<file path="src/rtl/ahb_user_arbiter.sv">
// Round-robin arbiter that shares the ahb_lite user-side master port among NREQ clients, one whole burst at a time.
// Define AHB_ARB_FIXED_PRIO_EN for fixed priority (lowest index wins) instead of round-robin.
module ahb_user_arbiter #(
  parameter int NREQ       = 4,
  parameter int addr_width = 32,
  parameter int data_width = 32
) (
  input  logic                       clk,
  input  logic                       HRESETn,
  input  logic [NREQ-1:0]            req_valid,
  input  logic [NREQ*addr_width-1:0] req_addr,
  input  logic [3*NREQ-1:0]          req_burst,
  input  logic [3*NREQ-1:0]          req_size,
  input  logic [NREQ-1:0]            req_write,
  input  logic [NREQ*data_width-1:0] req_wdata,
  input  logic [NREQ-1:0]            req_last,
  output logic [NREQ-1:0]            req_grant,
  output logic [NREQ-1:0]            beat_ack,
  output logic [data_width-1:0]      rd_data,
  output logic [NREQ-1:0]            rd_valid,
  input  logic                       HREAdy,
  input  logic [data_width-1:0]      HRUSER,
  input  logic                       read_valid,
  output logic [addr_width-1:0]      HAUSER,
  output logic [data_width-1:0]      HWUSER,
  output logic [2:0]                 HSUSER,
  output logic [2:0]                 HBUSER,
  output logic                       HWSUSER,
  output logic                       input_HB_valid,
  output logic                       input_data_valid
);
  localparam int PW = (NREQ > 1) ? $clog2(NREQ) : 1;
  localparam logic [2:0] B_INCR = 3'd1;

  typedef enum logic [1:0] {IDLE, GRANT, BURST, DRAIN} state_t;
  state_t state_reg, state_next;

  logic [PW-1:0]         owner_reg, owner_next;
  logic [NREQ-1:0]       grant_reg, grant_next;
  logic [4:0]            beats_left_reg, beats_left_next;
  logic                  drain_cnt_reg, drain_cnt_next;
  logic [addr_width-1:0] haddr_reg, haddr_next;
  logic [2:0]            hsize_reg, hsize_next;
  logic [2:0]            hburst_reg, hburst_next;
  logic                  hwrite_reg, hwrite_next;
  logic [PW-1:0]         rr_ptr;
  logic                  tag0_rd_reg, tag1_rd_reg;
  logic [PW-1:0]         tag0_own_reg, tag1_own_reg;
  logic [PW-1:0]         winner;
  logic                  winner_found;

  logic [addr_width-1:0] addr_arr  [NREQ];
  logic [data_width-1:0] wdata_arr [NREQ];
  logic [2:0]            burst_arr [NREQ];
  logic [2:0]            size_arr  [NREQ];

  genvar gi;
  generate
    for (gi = 0; gi < NREQ; gi++) begin : g_unpack
      assign addr_arr[gi]  = req_addr[gi*addr_width +: addr_width];
      assign wdata_arr[gi] = req_wdata[gi*data_width +: data_width];
      assign burst_arr[gi] = req_burst[gi*3 +: 3];
      assign size_arr[gi]  = req_size[gi*3 +: 3];
    end
  endgenerate

`ifdef AHB_ARB_FIXED_PRIO_EN
  assign rr_ptr = '0;
`else
  logic [PW-1:0] rr_ptr_reg;
  always_ff @(posedge clk or negedge HRESETn) begin
    if (!HRESETn)
      rr_ptr_reg <= '0;
    else if (state_reg == DRAIN && drain_cnt_reg)
      rr_ptr_reg <= (int'(owner_reg) == NREQ-1) ? '0 : owner_reg + 1'b1;
  end
  assign rr_ptr = rr_ptr_reg;
`endif

  // First pending requester at or above rr_ptr, wrapping at NREQ.
  always_comb begin
    int idx;
    winner       = '0;
    winner_found = 1'b0;
    idx          = 0;
    for (int k = 0; k < NREQ; k++) begin
      idx = int'(rr_ptr) + k;
      if (idx >= NREQ) idx = idx - NREQ;
      if (!winner_found && req_valid[PW'(idx)]) begin
        winner       = PW'(idx);
        winner_found = 1'b1;
      end
    end
  end

  always_comb begin
    state_next       = state_reg;
    owner_next       = owner_reg;
    grant_next       = grant_reg;
    beats_left_next  = beats_left_reg;
    drain_cnt_next   = drain_cnt_reg;
    haddr_next       = haddr_reg;
    hsize_next       = hsize_reg;
    hburst_next      = hburst_reg;
    hwrite_next      = hwrite_reg;
    beat_ack         = '0;
    HWUSER           = '0;
    input_HB_valid   = 1'b0;
    input_data_valid = 1'b0;
    case (state_reg)
      IDLE: begin
        if (winner_found) begin
          state_next  = GRANT;
          owner_next  = winner;
          grant_next  = NREQ'(1) << winner;
          haddr_next  = addr_arr[winner];
          hsize_next  = size_arr[winner];
          hburst_next = burst_arr[winner];
          hwrite_next = req_write[winner];
        end
      end
      GRANT: begin
        input_HB_valid = 1'b1;
        case (hburst_reg)
          3'd0:       beats_left_next = 5'd1;
          3'd1:       beats_left_next = 5'd0;
          3'd2, 3'd3: beats_left_next = 5'd4;
          3'd4, 3'd5: beats_left_next = 5'd8;
          default:    beats_left_next = 5'd16;
        endcase
        state_next = BURST;
      end
      BURST: begin
        HWUSER = wdata_arr[owner_reg];
        if (HREAdy) begin
          beat_ack = grant_reg;
          if (hburst_reg == B_INCR) begin
            if (req_last[owner_reg]) begin
              input_data_valid = 1'b1;
              drain_cnt_next   = 1'b0;
              state_next       = DRAIN;
            end
          end else begin
            // Guarded decrement: the counter saturates at zero.
            if (beats_left_reg != 5'd0) beats_left_next = beats_left_reg - 5'd1;
            if (beats_left_reg <= 5'd1) begin
              drain_cnt_next = 1'b0;
              state_next     = DRAIN;
            end
          end
        end
      end
      DRAIN: begin
        if (drain_cnt_reg) begin
          state_next     = IDLE;
          drain_cnt_next = 1'b0;
          grant_next     = '0;
          haddr_next     = '0;
          hsize_next     = '0;
          hburst_next    = '0;
          hwrite_next    = 1'b0;
        end else begin
          drain_cnt_next = 1'b1;
        end
      end
      default: state_next = IDLE;
    endcase
  end

  always_ff @(posedge clk or negedge HRESETn) begin
    if (!HRESETn) begin
      state_reg      <= IDLE;
      owner_reg      <= '0;
      grant_reg      <= '0;
      beats_left_reg <= '0;
      drain_cnt_reg  <= 1'b0;
      haddr_reg      <= '0;
      hsize_reg      <= '0;
      hburst_reg     <= '0;
      hwrite_reg     <= 1'b0;
    end else begin
      state_reg      <= state_next;
      owner_reg      <= owner_next;
      grant_reg      <= grant_next;
      beats_left_reg <= beats_left_next;
      drain_cnt_reg  <= drain_cnt_next;
      haddr_reg      <= haddr_next;
      hsize_reg      <= hsize_next;
      hburst_reg     <= hburst_next;
      hwrite_reg     <= hwrite_next;
    end
  end

  // Owner tag follows each accepted beat through the two-stage read data pipeline.
  always_ff @(posedge clk or negedge HRESETn) begin
    if (!HRESETn) begin
      tag0_rd_reg  <= 1'b0;
      tag0_own_reg <= '0;
      tag1_rd_reg  <= 1'b0;
      tag1_own_reg <= '0;
    end else if (HREAdy) begin
      tag0_rd_reg  <= (state_reg == BURST) && !hwrite_reg;
      tag0_own_reg <= owner_reg;
      tag1_rd_reg  <= tag0_rd_reg;
      tag1_own_reg <= tag0_own_reg;
    end
  end

  always_comb begin
    rd_valid = '0;
    rd_data  = '0;
    if (read_valid && tag1_rd_reg) begin
      rd_valid = NREQ'(1) << tag1_own_reg;
      rd_data  = HRUSER;
    end
  end

  assign req_grant = grant_reg;
  assign HAUSER    = haddr_reg;
  assign HSUSER    = hsize_reg;
  assign HBUSER    = hburst_reg;
  assign HWSUSER   = hwrite_reg;

endmodule

</file>
<file path="config.mk">
export PLATFORM = asap7
export DESIGN_NAME = ahb_user_arbiter
export DESIGN_NICKNAME = d
export VERILOG_FILES = /design/src/rtl/ahb_user_arbiter.sv
export SDC_FILE = /design/constraint.sdc
export NUM_CORES = 1
export LEC_CHECK = 0
export ABC_AREA = 1
export BUFFER_PORTS_ARGS = -buffer_cell BUFx2_ASAP7_75t_R
export CORE_UTILIZATION = 52
export CORNER = TC
export DETAILED_ROUTE_END_ITERATION = 10
export PLACE_DENSITY = 0.9
export SLEW_MARGIN = 5
export SYNTH_ARGS = -nofsm -noshare
export SYNTH_HDL_FRONTEND = slang
export SYNTH_SLANG_ARGS = --single-unit
</file>
<file path="constraint.sdc">
# times in ps, capacitances in fF
create_clock -name clk -period 882 [get_ports clk]
set_input_delay 88.2 -clock clk [delete_from_list [all_inputs] [get_ports clk]]
set_output_delay 88.2 -clock clk [all_outputs]
set_load 5 [all_outputs]
</file>
# Word-level counts from Yosys, hierarchy flattened
# Cells that the tools add are included.
dict set report totals {
  reg_bits 61
  latchBits 0
  mem_bits_rw 0
  rom_bits 0
  output_inout_bits 117
  mem_count 0
}
dict set report classes {
  addsub 9
  mul 0
  div_mod_pow 0
  n_lt_le_gt_ge 13
  n_eq_ne 16
  n_shift 2
  muxes 83
  bitwise_logic 2
  reduce_logical 23
}
# op count
set op_table {}
lappend op_table {{$mux 32} 8}
lappend op_table {{$bmux 32 s2} 2}
lappend op_table {{$pmux 32 s2} 1}
lappend op_table {{$mux 2} 15}
lappend op_table {{$mux 1} 26}
lappend op_table {{$mux 3} 7}
lappend op_table {{$mux 4} 5}
lappend op_table {{$pmux 5 s4} 1}
lappend op_table {{$lt 2x4->1 const B} 4}
lappend op_table {{$ge 3x3->1 const B} 5}
lappend op_table {{$mux 5} 3}
lappend op_table {{$bmux 1 s2} 6}
lappend op_table {{$bmux 3 s2} 2}
lappend op_table {{$pmux 3 s2} 2}
lappend op_table {{$ne 2x2->1 const B} 5}
lappend op_table {{$pmux 5 s2} 1}
lappend op_table {{$pmux 2 s4} 1}
lappend op_table {{$pmux 4 s2} 1}
lappend op_table {{$reduce_and 4->1} 2}
lappend op_table {{$shl 1x2->4 const A} 2}
lappend op_table {{$sub 2x1->2 const B} 4}
lappend op_table {{$add 2x2->3 const B} 2}
lappend op_table {{$eq 3x2->1 const B} 2}
lappend op_table {{$eq 3x3->1 const B} 2}
lappend op_table {{22 further kinds} 39}

# Logic depth before layout (Yosys ltp)
# Gate-level depths: netlist of run 1.
dict set report depth {
  word_depth 21
  depth_mapped 15
}

# Worst setup path after synthesis of run 1
# No wires, ideal clock.
dict set report synth_timing {
  path_kind {register to register}
  from {register rr_ptr_reg[0], in the netlist rr_ptr[0]}
  to {register haddr_reg[0], in the netlist HAUSER[0]}
  setup_time_ps 28.3
  t_arrival_ps 319.2
  required_ps 853.7
  slack_ps 534.4
  path_stages_with_launch 12
  n_path_buf 2
  period_less_slack_ps 347.6
  cell_sequence {DFFASRHQNx1 -> BUFx6f -> XOR2x2 -> OAI21x1 -> NAND2x2 -> NOR2x2 -> NAND2x2 -> NAND3x2 -> BUFx2 -> AOI21x1 -> NOR2x1 -> OAI21x1}
}
dict set report synth_between {
  elab_chain_len 21
  word_cells_on_any_way 49
  cone_classes {7 x add/sub; 4 x order compare; 1 x eq/ne; 29 x mux; 1 x bitwise; 7 x reduce/logical}
}
# item line_no
set synth_lines {}
lappend synth_lines {{start: declaration} 70} ;# logic [PW-1:0] rr_ptr_reg;
lappend synth_lines {{start signal: assignment} 75} ;# rr_ptr_reg <= (int'(owner_reg) == NREQ-1) ? '0 : owner_reg + 1'b1;
lappend synth_lines {{parallel branches: the longest is 21 deep, another holds $add 2x1->3} -}
lappend synth_lines {{end signal: assignment} 187} ;# haddr_reg <= haddr_next;
lappend synth_lines {{end: declaration} 42} ;# logic [addr_width-1:0] haddr_reg, haddr_next;
# Parallel ways; which one is timed is not known. The select of a mux whose other input is x is not followed.
# A chain may end at the register's enable or synchronous reset.

# Final worst setup path of run 1
dict set report layout_timing {
  from {register rr_ptr_reg[0], in the netlist rr_ptr[0]}
  to {register haddr_reg[17], in the netlist HAUSER[17]}
}
# Same word-level chain as after synthesis.

==> flow_summary.toml, run 1 <==
[global_route]
use_m4_pct = 7.470
track_usage_pct = 14.67
use_m3_pct = 27.67
grt_first_pass_wirelength_microns = 5001
grt_pass1_vias = 9682
globalRouteOverflowTotal = 0
grt_max_degree = 80
grt_busiest_layer = "M2"
use_m2_pct = 31.07

[yosys]
synth_comb_area_leader = "compound AO/OA/AOI/OAI gates"
ys_warn_count = 1
synth-xor-area-share_pct = 0.4555
synth_seq_area_share_pct = 21.89
synthDistinctLibCells = 30
synth_compound_area_share_pct = 50.38
syn-cell-area_sq_um = 105.6
synth_fa_ha_area_share_pct = 0
synth-simple-area-share_pct = 17.52
synth.avg_cell_area_sq_um = 0.1171
synth-seq-cells = 61
netlist_instances = 902

[sta]
worstMarginPinSlew_ps = 342.4
grt_setup_unrepaired = "false"
fin_setup_tns_ps = 0
whs_ps = 58.90
post-route-min-period_ps = 590.0
slew_violations = 48
setup_ws_ps = 292.0
period_share_pct = 66.90
setup_violations = 0
clock_skew_ps = 3.758
hold_violations = 0
clock.fmax_mhz = 1695
slew_headroom_pct = -7.009

[place]
dp_hpwl_microns = 2611
dp_slack_ps = 307.1
numPortBuffers = 444
gp_congestion = 0.5775

[floorplan]
die_area_sq_um = 264.1
initial_core_util_pct = 52.98
io_pins = 445
die_h_microns = 16.25
core_sq_um = 199.4
die_w_microns = 16.25
rows = 52

[power_and_ir_drop]
ir_drop_v = 0.004508
power_frac_seq_pct = 10.3
sw_frac_of_total_pct = 55.81
p_leak_nw = 108.8
netSwitchingPower_uw = 743.9
combPwrFrac_pct = 84.7
total_power_mw = 1.333
power.internal_uw = 588.9
power_density_nw_per_um2 = 9540
p_clk_share_pct = 5.0

[clocking]
cts_buffer_depth = 2
clkSlewWorstSetupHoldPaths_ps = 23
htree_levels = 3
cts_tree = "done"
post_cts_resized = 0
root_buffer = "BUFx4"
cts.sinks = 61
cts_setup_buffers = 0
holdBufCountCts = 0
insertion_delay_ps = 62
numCtsBuffers = 9

[worst_hold_path]
hp-start = "req_addr[112]"
hold_depth = 5
hold_path_end = "HAUSER[16]$_DFFE_PN0P_"
hp-class = "input pin to flip-flop"

[setup_path]
reg2regPathDepth = 11
crit_fanout = 53
reg2reg_from = "rr_ptr[0]$_DFFE_PN0P_"
crit_path_start_kind = "flip-flop"
r2r-end = "HAUSER[17]$_DFFE_PN0P_"
end_kind = "flip-flop"
reg2reg_slack_ps = 292
cp.required_ps = 924
worst-setup-path-type = "flip-flop to flip-flop"
cp.arrival_ps = 632

[detailed_routing]
drc_errors = 0
antenna_left = 0
avgViaCountPerCell = 7.140
drt_iter0_markers = 186
vias = 10380
wl_per_cell_microns = 2.235
wl_microns = 3249
drtPass1Iterations = 3

[outcome]
status = "finished with violations"
violations = "slew limit"

[finish]
n_fill_cell = 1086
drive_above_1_share_pct = 48.96
layout_commonest_cell = "BUFx2"
nNetsFinal = 1674
largest_reg_flops = 32
layout_common_cells = "BUFx2 (444), OAI21x1 (204), OA21x2 (164)"
syn2layout_area_growth_pct = 32.27
diodes = 0

[job]
max_cap_viol_count = 0
-- through the flow --
step,utilization (%),cells,cell area (sq um)
floorplan,-,962,108.3
global placement,69.14,1439,137.9
detailed placement,69.14,1439,137.9
CTS,70.07,1454,139.7
global route,70.07,1454,139.7
finish,70.07,1454,139.7
-- final cells by class --
class	instances	area [sq um]	area share, %
clock inverter	2	0.1458	0.1044
inverter	71	3.164	2.264
sequential	61	23.12	16.55
tap	104	3.033	2.171
clock buffer	13	1.706	1.221
timing repair buffer	457	33.68	24.11
multi-input combinational	685	72.20	51.67
tie	61	2.668	1.910
-- cell usage after synthesis --
cell	instances	area share [%]
TIEHIx1	1	0.041
NAND2x2	2	0.28
NAND2x1	59	4.9
BUFx12f	1	0.25
AO22x1	6	0.75
AND2x2	10	0.83
XNOR2x2	1	0.15
AND3x1	45	3.7
XOR2x2	2	0.30
BUFx6f	8	1.1
OA21x2	164	16
AOI21x1	85	9.4
BUFx4f	2	0.22
INVx3	1	0.069
INVx2	1	0.055
NOR2x1	71	5.9
DFFASRHQNx1	61	22
BUFx2	64	4.4
NOR2x2	6	0.83
NAND3x1	1	0.15
AO32x1	1	0.11
BUFx3	9	0.75
NAND3x2	1	0.28
AOI22x1	2	0.28
OAI21x1	204	23
OR3x1	5	0.41
INVx1	69	2.9
NOR3x1	1	0.15
AND4x1	1	0.097
AO21x1	18	1.5
-- worst max-delay path by stage --
stage | start | endpoint | cells past startpoint | slack, ps
after global placement | rr_ptr[0]$_DFFE_PN0P_ | HAUSER[11]$_DFFE_PN0P_ | 11 | 318
final | rr_ptr[0]$_DFFE_PN0P_ | HAUSER[17]$_DFFE_PN0P_ | 11 | 292
after CTS | rr_ptr[0]$_DFFE_PN0P_ | HAUSER[17]$_DFFE_PN0P_ | 11 | 303
after floorplan | rr_ptr[0]$_DFFE_PN0P_ | HAUSER[0]$_DFFE_PN0P_ | 11 | 534
after detailed placement | rr_ptr[0]$_DFFE_PN0P_ | HAUSER[17]$_DFFE_PN0P_ | 11 | 307
after global routing | rr_ptr[0]$_DFFE_PN0P_ | HAUSER[9]$_DFFE_PN0P_ | 11 | 274
-- worst max-delay path, cell delays in order (launching register included) --
cell         delay, ps
DFFASRHQNx1        136
INVx3               41
NOR2x1              26
OAI21x1             25
NAND2x2             29
OAI21x1             18
NOR2x2              68
BUFx3              102
OAI21x1             30
AOI21x1             19
NOR2x1              21
OAI21x1             14
-- kinds of logic (layout without fill, tap and decap cells) --
kind of cell / after synthesis / in the layout
buffers and inverters: 155 / 543
and+or+nand+nor: 202 / 202
other: 1 / 61
xor gates and xnor gates: 3 / 3
AOI/OAI and AO/OA: 480 / 480
DFF: 61 / 61
-- metal layers --
metal  wire, microns  part of all wire [%]  up-vias
M1                 -                     -     3923
M2               922                    28     5235
M3              1449                    45      986
M4               639                    20      237
M5               238                   7.3        0
M6                 0                     0        0
M7                 0                     0        -
-- power by group through the flow --
stage / sequential (mW) / clock [mW] / combinational [mW]
after floorplan: 0.132 / 0 / 0.987
after global placement: 0.139 / 0 / 1.10
after detailed placement: 0.139 / 0 / 1.11
after CTS: 0.137 / 0.0674 / 1.11
after global routing: 0.139 / 0.0700 / 1.17
final: 0.137 / 0.0672 / 1.13
No activity file was read; power rests on OpenSTA's default activity.
==> inputs of run 2 (changes only) <==
Settings changed: CORE_UTILIZATION 52 to 48, PLACE_DENSITY 0.9 to 0.84.
Clock period 882 ps to 550 ps, I/O delays scaled along.
==> run 2 against run 1 <==
The flow now finishes without violations. First-iteration DRC count down 32%. Final cell count up 1.3%. Global-route usage down 0.80 points. Critical endpoint is now HAUSER[18]$_DFFE_PN0P_.
==> flow_summary.toml, run 2 (synthesized netlist as in run 1, its figures left out) <==
[outcome]
status = "completed"

[power_and_ir_drop]
sw_frac_of_total_pct = 56.29
p_leak_nw = 110.7
ir_drop_v = 0.006771
netSwitchingPower_mw = 1.196
p_clk_share_pct = 4.7
power_density_nw_per_um2 = 15050
combPwrFrac_pct = 85.0
power_frac_seq_pct = 10.2
total_power_mw = 2.125
power.internal_uw = 928.9

[clocking]
cts_buffer_depth = 2
numCtsBuffers = 9
cts.sinks = 61
cts_setup_buffers = 0
insertion_delay_ps = 61
root_buffer = "BUFx4"
post_cts_resized = 0
clkSlewWorstSetupHoldPaths_ps = 19
cts_tree = "done"
htree_levels = 3

[floorplan]
die_area_sq_um = 283.4
die_w_microns = 16.83
core_sq_um = 215.7
die_h_microns = 16.83
io_pins = 445
rows = 54
initial_core_util_pct = 48.97

[sta]
period_share_pct = 87.66
slew_violations = 0
hold_violations = 0
grt_setup_unrepaired = "false"
post-route-min-period_ps = 482.1
slew_headroom_pct = 27.94
clock_skew_ps = 3.255
worstMarginPinSlew_ps = 230.6
fin_setup_tns_ps = 0
setup_violations = 0
clock.fmax_mhz = 2074

[worst_hold_path]
hp-class = "input pin to async pin"

[place]
numPortBuffers = 444
post-place-cells = 1454
gp_congestion = 0.5591
dp_hpwl_microns = 2683

[setup_path]
path_cells = "XOR2x2 -> OAI21x1 -> NAND2x2 -> NOR2x2 -> NOR2x2 -> BUFx10 -> OAI21x1 -> AOI21x1 -> NOR2x1 -> OAI21x1"
worst-setup-path-type = "flip-flop to flip-flop"
cp.arrival_ps = 523
cp.required_ps = 591
crit_fanout = 30
slowest_delay_ps = 108
end_kind = "flip-flop"
critPathMostFrequentCell = "OAI21x1"
crit_path_start_kind = "flip-flop"
cp_slowest_cell = "DFFASRHQNx1"

[detailed_routing]
wl_microns = 3283
drc_errors = 0
vias = 10420
drtPass1Iterations = 3
wl_per_cell_microns = 2.229
drt_iter0_markers = 127
avgViaCountPerCell = 7.075
antenna_left = 0

[finish]
largest_reg_flops = 32
n_fill_cell = 1193
diodes = 0
drive_above_1_share_pct = 49.52
syn2layout_area_growth_pct = 33.69
layout_commonest_cell = "BUFx2"
layout_common_cells = "BUFx2 (451), OAI21x1 (204), OA21x2 (164)"
instances_no_fill = 1473
nNetsFinal = 1688

[global_route]
track_usage_pct = 13.86
grt_pass1_vias = 9915
grt_max_degree = 79
grt_first_pass_wirelength_microns = 5087
globalRouteOverflowTotal = 0

[job]
max_cap_viol_count = 0
==> run 2: changes by cell type in the layout (fill, tap and decap cells not counted), sizes merged <==
| cell | change |
|---|---|
| INV | -2 |
| BUF | +17 |
==> run 2: layout make-up <==
cell class / count / area (sq um) / share of cell area [%]
well taps: 108 / 3.149 / 2.230
inverters: 71 / 3.164 / 2.240
flip-flops and latches: 61 / 23.12 / 16.37
repair buffers: 471 / 35.15 / 24.89
tie cells: 61 / 2.668 / 1.889
clock buffers: 16 / 1.764 / 1.249
multi-input cells: 685 / 72.20 / 51.13
==> run 2: path summary, 6_finish.rpt <==
kind	from	to	slack, ps	cells past startpoint
min in group clk	HREAdy	tag0_own_reg[0]$_DFFE_PN0P_	27	2
min	HRESETn	HAUSER[7]$_DFFE_PN0P_	13	3
max	rr_ptr[0]$_DFFE_PN0P_	HAUSER[18]$_DFFE_PN0P_	68	10
max reg2reg	rr_ptr[0]$_DFFE_PN0P_	HAUSER[18]$_DFFE_PN0P_	68	10
min reg2reg	beats_left_reg[1]$_DFFE_PN0P_	beats_left_reg[1]$_DFFE_PN0P_	60	1
max in group asynchronous	HRESETn	HBUSER[0]$_DFFE_PN0P_	428	4
==> run 2: stage by stage <==
stage | cell area (sq um) | util (%) | worst slack, ps | hold slack [ps]
finish | 141.2 | 65.46 | 67.87 | 13.36
floorplan | 108.3 | - | 202.4 | 33.84
global route | 141.2 | 65.46 | 56.36 | 10.32
CTS | 141.2 | 65.46 | 80.38 | 11.55
global placement | 139.2 | 64.54 | 89.65 | 55.84
detailed placement | 139.2 | 64.54 | 81.03 | 55.52
==> run 2: power groups by stage <==
stage               logic (mW)  clock network (mW)  registers, mW
finish                    1.81               0.101          0.218
global route              1.89               0.106          0.221
CTS                       1.80               0.102          0.218
detailed placement        1.80                   0          0.221
global placement          1.78                   0          0.220
floorplan                 1.58                   0          0.211
==> run 2: worst max-delay path: cells and delay by family, from the launching register on <==
kind,cells,cell delay [ps]
AND/OR/NAND/NOR,4,127
flip-flops,1,108
AO/OA/AOI/OAI,4,75
XOR/XNOR,1,64
buffers and inverters,1,53
==> run 2: what timing repair did <==
item	4_1_cts	5_1_grt
endpoints found under the hold margin	7	0
hold buffers	3	0
setup endpoints to repair	0	0
==> run 2: routing by layer <==
metal	track usage [%]	wire, microns	vias up	part of all wire, %
M2	29.61	986	5316	30
M3	25.30	1429	928	44
M6	0	0	0	0
M4	7.120	609	225	19
M1	-	-	3952	-
M7	0	0	-	0
M5	6.528	256	0	7.8
